$ cat src/rtl/excitation_burst_gen.sv
// Excitation burst generator: pulse burst, blanking, listen window, TOF capture.
// Define EXCITATION_BURST_GEN_ABORT_EN to add the abort input.
module excitation_burst_gen #(
  parameter int CNT_W = 16,
  parameter int NP_W  = 8
) (
  input  logic             clk,
  input  logic             rst_n,
  input  logic             start,
`ifdef EXCITATION_BURST_GEN_ABORT_EN
  input  logic             abort,
`endif
  input  logic [7:0]       pulse_width,
  input  logic [7:0]       pulse_period,
  input  logic [NP_W-1:0]  num_pulses,
  input  logic [CNT_W-1:0] blank_len,
  input  logic [CNT_W-1:0] listen_len,
  input  logic             echo_trig,
  output logic             tx_out,
  output logic             rx_enable,
  output logic             busy,
  output logic [CNT_W-1:0] tof,
  output logic             tof_valid,
  output logic             timeout
);

  localparam int XW = (CNT_W > 9) ? CNT_W : 9;

  typedef enum logic [2:0] {
    IDLE,
    PULSE_HI,
    PULSE_LO,
    BLANK,
    LISTEN
  } state_t;

  state_t           state_q;
  logic [7:0]       cfg_w_q;
  logic [7:0]       cfg_p_q;
  logic [NP_W-1:0]  cfg_n_q;
  logic [CNT_W-1:0] cfg_b_q;
  logic [CNT_W-1:0] cfg_l_q;
  logic [XW-1:0]    cnt_q;
  logic [NP_W-1:0]  pcnt_q;
  logic [CNT_W-1:0] tb_q;
  logic [CNT_W-1:0] tof_q;
  logic             tx_q;
  logic             rx_q;
  logic             busy_q;
  logic             done_q;
  logic             valid_q;
  logic             to_q;

  logic [8:0]       w_eff;
  logic [8:0]       p_eff;
  logic [8:0]       lo_len;
  logic [CNT_W-1:0] post_b;
  logic [CNT_W-1:0] post_l;
  logic [CNT_W-1:0] tb_d;
  logic             hi_last;
  logic             lo_last;
  logic             pulse_last;
  logic             blank_last;
  logic             listen_last;
  logic             kill;

  always_comb begin
    w_eff = (cfg_w_q == 8'd0) ? 9'd1 : {1'b0, cfg_w_q};
    p_eff = {1'b0, cfg_p_q};
    if ({1'b0, cfg_p_q} <= w_eff) begin
      p_eff = w_eff + 9'd1;
    end
    lo_len = p_eff - w_eff;
  end

  // Leaving IDLE uses the live inputs; later moves use the captured config.
  always_comb begin
    post_b = cfg_b_q;
    post_l = cfg_l_q;
    if (state_q == IDLE) begin
      post_b = blank_len;
      post_l = listen_len;
    end
  end

  always_comb begin
    hi_last     = cnt_q == XW'(w_eff) - XW'(1);
    lo_last     = cnt_q == XW'(lo_len) - XW'(1);
    pulse_last  = pcnt_q == cfg_n_q - NP_W'(1);
    blank_last  = cnt_q == XW'(cfg_b_q) - XW'(1);
    listen_last = cnt_q == XW'(cfg_l_q) - XW'(1);
    tb_d        = (tb_q == '1) ? tb_q : tb_q + CNT_W'(1);
  end

`ifdef EXCITATION_BURST_GEN_ABORT_EN
  assign kill = abort && (state_q != IDLE);
`else
  assign kill = 1'b0;
`endif

  // LISTEN with done_q set is the strobe cycle: window closed, still busy.
  always_ff @(posedge clk or negedge rst_n) begin
    if (!rst_n) begin
      state_q <= IDLE;
      cfg_w_q <= '0;
      cfg_p_q <= '0;
      cfg_n_q <= '0;
      cfg_b_q <= '0;
      cfg_l_q <= '0;
      cnt_q   <= '0;
      pcnt_q  <= '0;
      tb_q    <= '0;
      tof_q   <= '0;
      tx_q    <= 1'b0;
      rx_q    <= 1'b0;
      busy_q  <= 1'b0;
      done_q  <= 1'b0;
      valid_q <= 1'b0;
      to_q    <= 1'b0;
    end else begin
      valid_q <= 1'b0;
      to_q    <= 1'b0;
      if (busy_q) begin
        tb_q <= tb_d;
      end
      if (kill) begin
        state_q <= IDLE;
        tx_q    <= 1'b0;
        rx_q    <= 1'b0;
        busy_q  <= 1'b0;
        done_q  <= 1'b0;
        cnt_q   <= '0;
      end else begin
        unique case (state_q)
          IDLE: begin
            if (start) begin
              cfg_w_q <= pulse_width;
              cfg_p_q <= pulse_period;
              cfg_n_q <= num_pulses;
              cfg_b_q <= blank_len;
              cfg_l_q <= listen_len;
              busy_q  <= 1'b1;
              tb_q    <= '0;
              cnt_q   <= '0;
              pcnt_q  <= '0;
              if (num_pulses != '0) begin
                state_q <= PULSE_HI;
                tx_q    <= 1'b1;
              end else if (post_b != '0) begin
                state_q <= BLANK;
              end else begin
                state_q <= LISTEN;
                rx_q    <= post_l != '0;
                done_q  <= post_l == '0;
                to_q    <= post_l == '0;
              end
            end
          end
          PULSE_HI: begin
            if (hi_last) begin
              state_q <= PULSE_LO;
              tx_q    <= 1'b0;
              cnt_q   <= '0;
            end else begin
              cnt_q <= cnt_q + XW'(1);
            end
          end
          PULSE_LO: begin
            if (!lo_last) begin
              cnt_q <= cnt_q + XW'(1);
            end else begin
              cnt_q <= '0;
              if (!pulse_last) begin
                state_q <= PULSE_HI;
                tx_q    <= 1'b1;
                pcnt_q  <= pcnt_q + NP_W'(1);
              end else if (post_b != '0) begin
                state_q <= BLANK;
              end else begin
                state_q <= LISTEN;
                rx_q    <= post_l != '0;
                done_q  <= post_l == '0;
                to_q    <= post_l == '0;
              end
            end
          end
          BLANK: begin
            if (blank_last) begin
              state_q <= LISTEN;
              cnt_q   <= '0;
              rx_q    <= cfg_l_q != '0;
              done_q  <= cfg_l_q == '0;
              to_q    <= cfg_l_q == '0;
            end else begin
              cnt_q <= cnt_q + XW'(1);
            end
          end
          LISTEN: begin
            if (done_q) begin
              state_q <= IDLE;
              busy_q  <= 1'b0;
              done_q  <= 1'b0;
              cnt_q   <= '0;
            end else if (echo_trig) begin
              tof_q   <= tb_q;
              valid_q <= 1'b1;
              rx_q    <= 1'b0;
              done_q  <= 1'b1;
            end else if (listen_last) begin
              to_q    <= 1'b1;
              rx_q    <= 1'b0;
              done_q  <= 1'b1;
            end else begin
              cnt_q <= cnt_q + XW'(1);
            end
          end
          default: begin
            state_q <= IDLE;
          end
        endcase
      end
    end
  end

  assign tx_out    = tx_q;
  assign rx_enable = rx_q;
  assign busy      = busy_q;
  assign tof       = tof_q;
  assign tof_valid = valid_q;
  assign timeout   = to_q;

endmodule

$ cat config.mk
export PLATFORM = ihp-sg13g2
export DESIGN_NAME = excitation_burst_gen
export DESIGN_NICKNAME = d
export VERILOG_FILES = /design/src/rtl/excitation_burst_gen.sv
export SDC_FILE = /design/constraint.sdc
export NUM_CORES = 1
export LEC_CHECK = 0
export BUFFER_PORTS_ARGS = -buffer_cell sg13g2_buf_1
export CAP_MARGIN = 20
export CORE_UTILIZATION = 60
export CTS_BUF_LIST = sg13g2_buf_4
export CTS_CLUSTER_SIZE = 4
export DETAILED_ROUTE_END_ITERATION = 6
export PLACE_DENSITY_LB_ADDON = 0.25
export SKIP_LAST_GASP = 1
export SLEW_MARGIN = 20
export SYNTH_ARGS = -nofsm -noshare
export SYNTH_HDL_FRONTEND = slang
export SYNTH_SLANG_ARGS = --single-unit
$ cat constraint.sdc
create_clock -name clk -period 3.8 [get_ports clk]
set_input_delay 0.38 -clock clk [delete_from_list [all_inputs] [get_ports clk]]
set_output_delay 0.38 -clock clk [all_outputs]
set_load 0.01 [all_outputs]
* After elaboration in Yosys (flattened, before gate mapping)
Cells that the tools add are included.
** Storage, ports and cells
- Register bits after elaboration :: 121
- Bits in latches :: 0
- Memory bits (writable) :: 0
- Bits in read-only memories :: 0
- Input port bits :: 60
- Output and inout port bits :: 21
- Logic and storage cells :: 143
- Memories :: 0
** Operators by class
- Add/sub/neg operators :: 10
- $mul :: 0
- Divide/modulo/power cells :: 0
- Magnitude comparators :: 1
- Eq/ne operators :: 23
- Shift-type cells :: 0
- Muxes and demuxes :: 70
- Bitwise logic cells :: 1
- Reduce and logical (&&, ||, !) cells :: 22
** Operator list (number)
- two-way mux 16 bit :: 13
- case mux 16 bit (5 select lines) :: 1
- == test 16 bit :: 4
- nonzero test 16 bit :: 3
- two-way mux 1 bit :: 36
- adder 16 x 1 -> 16 bit (second input constant) :: 2
- zero test 16 bit :: 2
- two-way mux 8 bit :: 4
- subtractor 16 x 1 -> 16 bit (second input constant) :: 2
- two-way mux 3 bit :: 8
- inequality test 2 bit (second input constant) :: 9
- == test 16 bit (second input constant) :: 1
- case mux 8 bit (2 select lines) :: 1
- case mux 3 bit (5 select lines) :: 1
- case mux 1 bit (4 select lines) :: 3
- AND reduction 6 bit :: 2
- subtractor 9 x 1 -> 10 bit (second input constant) :: 1
- adder 8 x 1 -> 9 bit (second input constant) :: 1
- two-way mux 9 bit :: 1
- inequality test 3 bit (second input constant) :: 3
- subtractor 8 x 1 -> 9 bit (second input constant) :: 1
- subtractor 9 x 8 -> 9 bit :: 1
- adder 8 x 1 -> 8 bit (second input constant) :: 1
- == test 8 bit :: 1
- 21 further kinds :: 25

* Longest topological paths before layout
Gate-level depths: netlist (run 1).
- Word-level depth :: 9
- Depth in mapped cells :: 20
- Depth with buffers taken out :: 13

* Least setup slack after synthesis (run 1)
No wires, ideal clock.
- Kind :: reg2reg
- Start point :: reg cfg_p_q[6]
- End point :: reg pcnt_q[2]
- Setup time :: 0.138 ns
- Arrival :: 2.606 ns
- Required time :: 3.662 ns
- Setup slack :: 1.056 ns
- Cell stages (with the launch flop) :: 20
- Path buffers :: 6
- Period minus slack after synthesis :: 2.744 ns
- Cells stage by stage :: dfrbpq_1 > buf_8 > xor2_1 > nor3_2 > and3_1 > buf_8 > a22oi_1 > a221oi_1 > buf_2 > a22oi_1 > buf_4 > a221oi_1 > mux2_1 > or4_1 > buf_2 > or4_1 > a221oi_1 > buf_2 > nand4_1 > a221oi_1
** On the way
- Cells in the longest elaborated chain, start to end :: 7
** RTL lines
- start, declared :: RTL line 39 : logic [7:0] cfg_p_q;
- start signal, assigned :: RTL line 138 : cfg_p_q <= pulse_period;
- less-or-equal comparator 8 bit :: RTL line 70 : if ({1'b0, cfg_p_q} <= w_eff) begin
- two-way mux 9 bit (*) :: RTL line 70
- subtractor 9 x 8 -> 9 bit (*) :: RTL line 73 : lo_len = p_eff - w_eff;
- subtractor 9 x 1 -> 10 bit (*) :: RTL line 88 : lo_last = cnt_q == XW'(lo_len) - XW'(1);
- == test 16 bit (*) :: RTL line 88
- inequality test 2 bit (no source line) (*)
- AND reduction 4 bit (no source line) (*)
- end signal, assigned :: RTL line 176 : pcnt_q <= pcnt_q + NP_W'(1);
- end, declared :: RTL line 44 : logic [NP_W-1:0] pcnt_q;
Mark *: on every way between the ends. The rest lies on a longest branch, timed or not.
A chain may end at the register's enable or synchronous reset.

* Final worst setup path (run 1)
- Start point :: reg cfg_w_q[6]
- End point :: reg cnt_q[0]
** On the way
- Cells in the longest elaborated chain, start to end :: 9
- Elaborated cells between the ends (all ways) :: 13
- Classes of those cells :: 4 x add/sub; 1 x order compare; 2 x eq/ne; 5 x mux; 1 x reduce/logical
** RTL lines
- start, declared :: RTL line 38 : logic [7:0] cfg_w_q;
- start signal, assigned :: RTL line 137 : cfg_w_q <= pulse_width;
- zero test 8 bit :: RTL line 68 : w_eff = (cfg_w_q == 8'd0) ? 9'd1 : {1'b0, cfg_w_q};
- two-way mux 8 bit (*) :: RTL line 68
- adder 8 x 1 -> 9 bit or less-or-equal comparator 8 bit (tied branches) :: RTL line 71, 70
- two-way mux 9 bit :: RTL line 70
- subtractor 9 x 8 -> 9 bit :: RTL line 73
- subtractor 9 x 1 -> 10 bit :: RTL line 88
- == test 16 bit :: RTL line 88
- two-way mux 16 bit :: RTL line 169 : if (!lo_last) begin
- case mux 16 bit (5 select lines) (*) :: RTL line 134 : unique case (state_q)
- end signal, assigned :: RTL line 165 : cnt_q <= cnt_q + XW'(1);
- end signal, assigned :: RTL line 170 : cnt_q <= cnt_q + XW'(1);
- end signal, assigned :: RTL line 195 : cnt_q <= cnt_q + XW'(1);
- end, declared :: RTL line 43 : logic [XW-1:0] cnt_q;
Marks and branches as above.

==> results.py, run 1 <==
metrics = {
    "die": {
        "n_tap_cell": 0,
        "rows": 41,
        "initial_core_util_pct": 61.5,
        "num_io_pins": 81,
        "die_w_um": 193,
        "core_um2": 24400,
        "fp.dieH_um": 193,
        "dieArea_um2": 37300,
    },
    "synth": {
        "syn_avg_cell_area_um2": 15.5,
        "synth-seq-cells": 121,
        "syn_nets": 1030,
        "synth_flop_cell": "dfrbpq_1",
        "syn_inst": 970,
        "syn_area_um2": 15000,
        "synth_cell_type_count": 33,
        "synth-seq-area-share_pct": 39.5,
        "yosysWarnings": 1,
    },
    "grt": {
        "grt_pass1_vias": 6959,
        "grt_use_total_pct": 9.81,
        "grt_max_degree": 17,
        "antenna_found_initial": 0,
        "grt_pass1_wl_mm": 43.4,
        "globalRoute.totalOverflow": 0,
    },
    "setup_path": {
        "path_common_cell": "a221oi_1",
        "cp_max_fo": 8,
        "worstSetupStartpoint": "cfg_w_q[6]$_DFFE_PN0P_",
        "path_cells": "buf_2 -> xor2_1 -> nor3_2 -> and3_1 -> a22oi_1 -> a221oi_1 -> a22oi_1 -> a221oi_1 -> or3_1 -> a21o_1 -> nand3_1 -> a221oi_1 -> buf_1 -> o21ai_1 -> a21o_1",
        "arrival_ns": 3.74,
        "end_kind": "flop",
        "crit_buf_inv": 2,
        "crit_path_max_incr_delay_ns": 0.37,
        "cp_top_family": "compound AO/OA/AOI/OAI gates",
        "cp_slowest_cell": "a221oi_1",
        "cp-start-kind": "flop",
        "r2r-start": "cfg_w_q[6]$_DFFE_PN0P_",
        "cp.required_ns": 4.07,
        "worstSetupPathType": "flop to flop",
    },
    "pwr": {
        "p_leak_nw": 596,
        "power_density_nw_per_um2": 389,
        "ir_drop_mv": 4.44,
    },
    "timing": {
        "timing.final.crit_share_pct": 91.1,
        "fin_skew_ns": 0.0154,
        "period_needed_ns": 3.46,
        "tns_ns": 0,
        "grt_setup_unrepaired": "no",
        "hold_viol_final": 0,
        "drv_fanout": 1,
        "slew_headroom_pct": 80.1,
        "fmax_mhz": 289,
        "slew_violations": 0,
        "tightest_slew_ns": 0.500,
        "hold_slack_ns": 0.138,
        "setup_viol": 0,
    },
    "placed_design": {
        "dp_hpwl_mm": 20.9,
        "placed_cell_area_um2": 15300,
        "portBuffers": 80,
        "gp_congestion": 0.510,
        "placed_cells": 1022,
    },
    "clock_tree": {
        "cts_buffers": 49,
        "cts.htree.levels": 5,
        "cts_tree": "built",
        "cts-root-buf": "buf_4",
        "ctsResizeCount": 0,
        "insertion_delay_ns": 0.39,
        "clk_transition_reported_paths_ns": 0.05,
        "cts.sinks": 121,
        "cts_buffer_depth": 3,
    },
    "drt": {
        "wl_mm": 27.0,
        "drcViolationCount": 0,
        "ant_nets": 0,
        "metal2_length_mm": 14.0,
        "detail_route.iter0.violations": 442,
        "first_pass_iters": 5,
        "num_vias": 7066,
        "drt-vias-per-instance": 6.54,
        "metal4WireLength_um": 828,
        "wl_metal3_mm": 12.1,
        "wl_per_cell_um": 24.9,
        "dr.max_layer_used": "Metal5",
    },
    "outcome": {
        "failed_checks": "max-fanout violations",
        "status": "finished, violations left",
    },
    "layout": {
        "area_growth_pct": 6.99,
        "layout_commonest_cell": "buf_1",
        "nets": 1136,
        "num-fill-cells": 1240,
        "final_cell_mix": "buf_1 (141), dfrbpq_1 (121), mux2_1 (86), nand2_1 (69), o21ai_1 (58)",
        "antennaDiodeCount": 0,
        "drive_above_1_share_pct": 5.55,
        "fin_area_um2": 16100,
        "fin_cells": 1081,
    },
    "flow_run": {
        "drv_cap": 0,
    },
    "min_path": {
        "worstHoldStart": "pulse_width[1]",
        "hp-class": "input pin to flop",
    },
}
-- per-layer routing --
layer	up-vias	GRT usage, %
Metal1	3722	-
Metal2	3159	24.0
Metal3	177	16.0
Metal4	8	0
Metal5	-	0
-- kinds of logic (layout without fill, tap and decap cells) --
family                 after synthesis  count (layout)  synth area share [%]
AO/OA/AOI/OAI                      170             170                  11.8
multiplexers                        86              86                  10.4
AND/OR/NAND/NOR                    383             383                  24.2
buffers and inverters              131             242                  6.51
flip-flops                         121             121                  39.5
XOR/XNOR                            79              79                  7.64
-- path summary, 6_finish.rpt --
kind	endpoint	slack, ns	depth (start not counted)
min in group asynchronous	cfg_w_q[1]$_DFFE_PN0P_	0.30	1
max in group asynchronous	cfg_l_q[13]$_DFFE_PN0P_	2.53	5
worst min-delay path	cfg_w_q[1]$_DFFE_PN0P_	0.14	3
worst max register to register	cnt_q[0]$_DFFE_PN0P_	0.34	15
worst max-delay path	cnt_q[0]$_DFFE_PN0P_	0.34	15
worst min register to register	tof[3]$_DFFE_PN0P_	0.28	2
-- timing repair --
action,4_1_cts,5_1_grt
setup buffers,0,3
hold buffers,0,0
setup endpoints to repair,0,3
-- registers in the layout (all words and copies together) (netlist names) --
signal,count
cfg_b_q,16
cfg_l_q,16
cnt_q,16
tb_q,16
tof,16
cfg_n_q,8
cfg_p_q,8
cfg_w_q,8
pcnt_q,8
state_q,3
busy,1
done_q,1
rx_enable,1
timeout,1
tof_valid,1
tx_out,1
-- cells in the mapped netlist (13+ instances only) --
| cell | n | area share, % |
|---|---|---|
| nand2b_1 | 22 | 1.3 |
| and2_1 | 28 | 1.7 |
| a221oi_1 | 25 | 2.4 |
| nor2b_1 | 23 | 1.4 |
| inv_1 | 43 | 1.6 |
| nor2_1 | 54 | 2.6 |
| xnor2_1 | 48 | 4.6 |
| a21oi_1 | 56 | 3.4 |
| xor2_1 | 31 | 3.0 |
| a21o_1 | 17 | 1.4 |
| dfrbpq_1 | 121 | 40 |
| or4_1 | 14 | 1.4 |
| nand4_1 | 22 | 1.6 |
| mux2_1 | 86 | 10 |
| nor4_1 | 26 | 1.9 |
| nor3_1 | 39 | 2.4 |
| buf_1 | 68 | 3.3 |
| a22oi_1 | 13 | 0.94 |
| nand2_1 | 69 | 3.3 |
| nand3_1 | 33 | 2.0 |
| o21ai_1 | 58 | 3.5 |
-- power by group --
part | switching [mW] | internal, mW
Combinational | 1.53 | 1.29
Clock | 0.364 | 0.475
Sequential | 0.301 | 2.29
Total | 2.20 | 4.05
-- per-stage QoR --
stage               power, mW  setup WS [ns]  utilization, %
floorplan                4.96           1.06               -
global placement         5.32          0.520            62.6
finish                   6.25          0.338            65.8
detailed placement       5.37          0.298            62.6
global route             6.65         0.0399            65.8
CTS                      6.21          0.277            65.7
-- worst min-delay path: stages --
cell	delay [ns]
buf_1	0.05
nand2_1	0.03
o21ai_1	0.04
-- final cells by class --
type,instances,area [um^2],share of cell area [%]
Inverter,43,234,1.46
Sequential cell,121,5930,36.9
Clock buffer,49,711,4.43
Clock inverter,7,38.1,0.237
Multi-Input combinational cell,718,8100,50.5
Timing Repair Buffer,143,1040,6.49
No activity file was read; power rests on OpenSTA's default activity.
==> run 2, diff against run 1 <==
BUFFER_PORTS_ARGS = -buffer_cell sg13g2_buf_2   (was -buffer_cell sg13g2_buf_1)
==> run 2 against run 1 <==
Net effect:
- non-clock buffer count increased by 2
- via count up 0.40%
- routed wire length increased by 2.3%
- combinational power hardly changed
- critical path depth fell by 1
- register-to-register slack improved by 0.02 ns
- cell count rose by 0.19%
- the flow still finishes with violations (max-fanout violations)
- first-iteration DRC count up 19%
- cell area up 1.0%
- largest power group unchanged
- worst setup slack gained 0.021 ns
- sequential share of layout area fell by 0.37 points
- clock skew rose by 0.0031 ns
==> results.py, run 2 (synthesis gave the netlist of run 1 again) <==
metrics = {
    "outcome": {
        "status": "finished, violations left",
        "failed_checks": "max-fanout violations",
    },
    "pwr": {
        "p_switching_mw": 2.21,
        "clock_power_share_pct": 13.3,
        "intPower_mw": 4.07,
        "seq_power_share_pct": 41.4,
        "combPwrFrac_pct": 45.4,
        "ir_drop_mv": 17.8,
        "p_leak_nw": 603,
        "power_density_nw_per_um2": 387,
        "switching_share_pct": 35.2,
        "fin_total_pwr_mw": 6.27,
    },
    "clock_tree": {
        "ctsResizeCount": 0,
        "cts.htree.levels": 5,
        "cts_tree": "built",
        "insertion_delay_ns": 0.40,
        "cts_buffers": 49,
        "cts_setup_buffers": 0,
        "cts.sinks": 121,
        "clk_transition_reported_paths_ns": 0.05,
        "cts.hold.buffers_added": 0,
        "cts_buffer_depth": 3,
        "cts-root-buf": "buf_4",
    },
    "drt": {
        "detail_route.iter0.violations": 527,
        "wl_mm": 27.6,
        "drt-vias-per-instance": 6.55,
        "num_vias": 7094,
        "drcViolationCount": 0,
        "ant_nets": 0,
        "first_pass_iters": 5,
        "wl_per_cell_um": 25.5,
    },
    "timing": {
        "fin_skew_ns": 0.0185,
        "tightest_slew_ns": 0.491,
        "slew_violations": 0,
        "grt_setup_unrepaired": "no",
        "fmax_mhz": 291,
        "timing.final.crit_share_pct": 90.6,
        "tns_ns": 0,
        "period_needed_ns": 3.44,
        "setup_viol": 0,
        "drv_fanout": 1,
        "slew_headroom_pct": 80.4,
        "finalWorstSetupSlack_ns": 0.358,
        "hold_viol_final": 0,
    },
    "setup_path": {
        "cp_top_family": "compound AO/OA/AOI/OAI gates",
        "crit_path_max_incr_delay_ns": 0.44,
        "cp.required_ns": 4.05,
        "worstSetupPathType": "flop to flop",
        "crit_buf_inv": 1,
        "path_cells": "buf_1 -> nor2b_1 -> nor4_2 -> and3_1 -> a22oi_1 -> a221oi_1 -> a22oi_1 -> a221oi_1 -> or3_1 -> a21o_1 -> nand3_1 -> a221oi_1 -> nand4_1 -> a221oi_1",
        "cp_slowest_cell": "a221oi_1",
        "cp-start-kind": "flop",
        "path_common_cell": "a221oi_1",
        "cp_max_fo": 8,
        "end_kind": "flop",
        "arrival_ns": 3.69,
    },
    "layout": {
        "num-fill-cells": 1201,
        "fin_area_um2": 16200,
        "nets": 1138,
        "final_cell_mix": "dfrbpq_1 (121), mux2_1 (86), buf_2 (83), nand2_1 (69), buf_1 (62)",
        "layout_commonest_cell": "dfrbpq_1",
        "area_growth_pct": 8.07,
        "antennaDiodeCount": 0,
        "drive_above_1_share_pct": 13.0,
    },
    "placed_design": {
        "dp_slack_ns": 0.330,
        "dp_hpwl_mm": 21.2,
        "portBuffers": 80,
        "placed_cell_area_um2": 15400,
        "gp_congestion": 0.517,
    },
    "grt": {
        "globalRoute.totalOverflow": 0,
        "antenna_found_initial": 0,
        "grt_pass1_wl_mm": 44.2,
        "grt_pass1_vias": 7135,
        "grt_use_total_pct": 10.0,
        "grt_max_degree": 17,
    },
    "die": {
        "die_w_um": 193,
        "fp.dieH_um": 193,
        "n_tap_cell": 0,
        "core_um2": 24400,
        "rows": 41,
        "num_io_pins": 81,
        "initial_core_util_pct": 61.5,
        "dieArea_um2": 37300,
    },
    "flow_run": {
        "drv_cap": 0,
    },
    "min_path": {
        "hp-class": "input pin to flop",
    },
}
==> run 2: changes by cell type in the layout (fill, tap and decap cells not counted) <==
cell,change
buf_2,+81
buf_1,-79
==> run 2: power by group through the flow <==
stage | combinational (mW) | clock, mW | sequential [mW]
6_report | 2.85 | 0.832 | 2.60
4_1_cts | 2.79 | 0.839 | 2.60
3_5_place_dp | 2.78 | 0 | 2.61
2_1_floorplan | 2.51 | 0 | 2.45
3_3_place_gp | 2.73 | 0 | 2.60
5_1_grt | 3.13 | 0.904 | 2.64
==> run 2: final cells by class <==
type	count	area, um^2	share of cell area [%]
clock inverters	7	38.1	0.235
multi-input cells	718	8100	50.0
clock buffers	49	711	4.39
repair buffers	145	1200	7.42
flip-flops and latches	121	5930	36.6
inverters	43	234	1.44
==> run 2: worst min-delay path, stage by stage <==
cell and delay [ns]:
buf_2 0.06, nand2_1 0.03, o21ai_1 0.04
==> run 2: final timing paths <==
check | startpoint | endpoint | slack, ns | depth (start not counted)
max reg2reg | cfg_w_q[5]$_DFFE_PN0P_ | pcnt_q[2]$_DFFE_PN0P_ | 0.36 | 14
max in group asynchronous | rst_n | rx_enable$_DFFE_PN0P_ | 2.67 | 5
min | pulse_width[1] | cfg_w_q[1]$_DFFE_PN0P_ | 0.13 | 3
min reg2reg | tof[3]$_DFFE_PN0P_ | tof[3]$_DFFE_PN0P_ | 0.29 | 2
min in group asynchronous | rst_n | cfg_p_q[2]$_DFFE_PN0P_ | 0.21 | 1
max | cfg_w_q[5]$_DFFE_PN0P_ | pcnt_q[2]$_DFFE_PN0P_ | 0.36 | 14
==> run 2: per-layer routing <==
metal,GRT usage (%),vias up,wire (um)
Metal4,0.143,2,1080
Metal3,15.9,188,12200
Metal5,0,-,3
Metal2,25.0,3188,14300
Metal1,-,3716,-
==> run 2: stage by stage <==
stage / std cells / utilization [%] / hold slack, ns
floorplan: 970 / - / 0.286
global placement: 1024 / 63.3 / 0.275
detailed placement: 1024 / 63.3 / 0.279
CTS: 1080 / 66.4 / 0.117
global route: 1083 / 66.5 / 0.0960
finish: 1083 / 66.5 / 0.133
==> run 3, diff against run 2 <==
CORE_UTILIZATION = 66   (was 60)
clock period = 4.1 ns   (was 3.8 ns; I/O delays follow)
==> run 3 against run 2 <==
Net effect:
- the flow still finishes with violations (max-fanout violations)
- die area decreased by 7.5%
- cell area is 0.34% lower
- clock power down 7.7%
- non-clock buffer count is 7 lower
- register-to-register slack gained 0.04 ns
- global-route usage rose by 1.0 points
- critical path depth unchanged
- routed wire length grew 0.61%
- utilization grew 6.5 points
- worst setup slack improved by 0.041 ns
- total power is 7.4% lower
- highest routed layer unchanged
- clock skew is essentially flat
==> results.py, run 3 (synthesis gave the netlist of run 1 again) <==
metrics = {
    "grt": {
        "top_usage_layer": "Metal2",
        "grt_use_metal4_pct": 0.221,
        "grtUsagemetal3_pct": 17.1,
        "globalRoute.totalOverflow": 0,
        "grt_use_total_pct": 11.0,
        "antenna_found_initial": 0,
        "grt_max_degree": 17,
        "grt_pass1_wl_mm": 44.7,
        "use_metal2_pct": 27.9,
        "grt_pass1_vias": 7116,
    },
    "die": {
        "num_io_pins": 81,
        "initial_core_util_pct": 67.7,
        "fp.dieH_um": 186,
        "n_tap_cell": 0,
        "die_w_um": 186,
        "dieArea_um2": 34500,
        "core_um2": 22100,
        "rows": 39,
    },
    "layout": {
        "regArea_um2": 5930,
        "antennaDiodeCount": 0,
        "layout_commonest_cell": "dfrbpq_1",
        "area_growth_pct": 7.70,
        "fin_cells": 1076,
        "final_cell_mix": "dfrbpq_1 (121), mux2_1 (86), buf_2 (81), nand2_1 (69), o21ai_1 (58)",
        "multi_input_area_um2": 8100,
        "num-fill-cells": 987,
        "nets": 1131,
        "drive_above_1_share_pct": 12.9,
    },
    "clock_tree": {
        "cts.sinks": 121,
        "insertion_delay_ns": 0.39,
        "cts_tree": "built",
        "cts_buffer_depth": 3,
        "cts_buffers": 49,
        "clk_transition_reported_paths_ns": 0.04,
        "cts-root-buf": "buf_4",
        "ctsResizeCount": 0,
        "cts_setup_buffers": 0,
        "cts.hold.buffers_added": 0,
        "cts.htree.levels": 5,
    },
    "timing": {
        "fin_skew_ns": 0.0190,
        "finalWorstSetupSlack_ns": 0.399,
        "drv_fanout": 1,
        "slew_headroom_pct": 77.5,
        "period_needed_ns": 3.70,
        "timing.final.crit_share_pct": 90.3,
        "setup_viol": 0,
        "slew_violations": 0,
        "tns_ns": 0,
        "tightest_slew_ns": 0.564,
        "grt_setup_unrepaired": "no",
        "fmax_mhz": 270,
        "hold_viol_final": 0,
    },
    "setup_path": {
        "cp-start-kind": "flop",
        "cp_max_fo": 8,
        "worstSetupPathType": "flop to flop",
        "arrival_ns": 3.97,
        "end_kind": "flop",
        "r2r_slack_ns": 0.40,
        "cp.required_ns": 4.36,
    },
    "drt": {
        "drt-vias-per-instance": 6.68,
        "drcViolationCount": 0,
        "detail_route.iter0.violations": 439,
        "metal2_length_mm": 14.3,
        "first_pass_iters": 5,
        "metal4WireLength_mm": 1.36,
        "wl_metal3_mm": 12.0,
        "ant_nets": 0,
        "num_vias": 7188,
        "wl_mm": 27.8,
        "wl_per_cell_um": 25.8,
    },
    "pwr": {
        "p_leak_nw": 468,
        "power_density_nw_per_um2": 359,
        "fin_total_pwr_mw": 5.81,
        "ir_drop_mv": 6.07,
    },
    "placed_design": {
        "dp_slack_ns": 0.534,
        "gp_congestion": 0.505,
        "portBuffers": 80,
        "dp_hpwl_mm": 21.3,
        "placed_cells": 1020,
    },
    "min_path": {
        "hp-class": "input pin to flop",
    },
    "outcome": {
        "failed_checks": "max-fanout violations",
        "status": "finished, violations left",
    },
    "flow_run": {
        "drv_cap": 0,
    },
}
run 3: final timing paths:
check / startpoint / endpoint / depth (start not counted)
worst max-delay path: cfg_w_q[6]$_DFFE_PN0P_ / cnt_q[7]$_DFFE_PN0P_ / 14
worst min-delay path: pulse_width[1] / cfg_w_q[1]$_DFFE_PN0P_ / 3
worst max register to register: cfg_w_q[6]$_DFFE_PN0P_ / cnt_q[7]$_DFFE_PN0P_ / 14
worst min register to register: tof[3]$_DFFE_PN0P_ / tof[3]$_DFFE_PN0P_ / 2
max in group asynchronous: rst_n / cfg_n_q[4]$_DFFE_PN0P_ / 5
min in group asynchronous: rst_n / cfg_p_q[1]$_DFFE_PN0P_ / 1
run 3: power by group:
part / internal [mW] / switching, mW
clock network: 0.440 / 0.328
registers: 2.12 / 0.286
logic: 1.20 / 1.43
run 3: area by class of cell:
class	count	area share, %
flip-flops and latches	121	36.7
inverters	43	1.45
repair buffers	138	7.11
clock buffers	49	4.40
multi-input cells	718	50.1
clock inverters	7	0.236
run 3: critical path, stage by stage (launching register included):
cell and delay, ns:
dfrbpq_1 0.22, buf_1 0.18, xor2_1 0.19, nor3_2 0.20
and3_1 0.24, a22oi_1 0.14, a221oi_1 0.37, a22oi_1 0.29
a221oi_1 0.33, o21ai_1 0.14, a22oi_1 0.14, nand3_1 0.21
a221oi_1 0.49, o21ai_1 0.31, and3_1 0.14
run 3: per-stage QoR:
stage / hold WS (ns) / cell area [um^2] / utilization, %
floorplan: 0.286 / 15000 / -
global placement: 0.273 / 15400 / 69.6
detailed placement: 0.280 / 15400 / 69.6
CTS: 0.153 / 16200 / 73.0
global route: 0.140 / 16200 / 73.0
finish: 0.179 / 16200 / 73.0
run 3: metal layers:
metal	share of wire, %	up-vias
Metal5	0.047	-
Metal2	52	3250
Metal3	43	228
Metal4	4.9	6
Metal1	-	3704
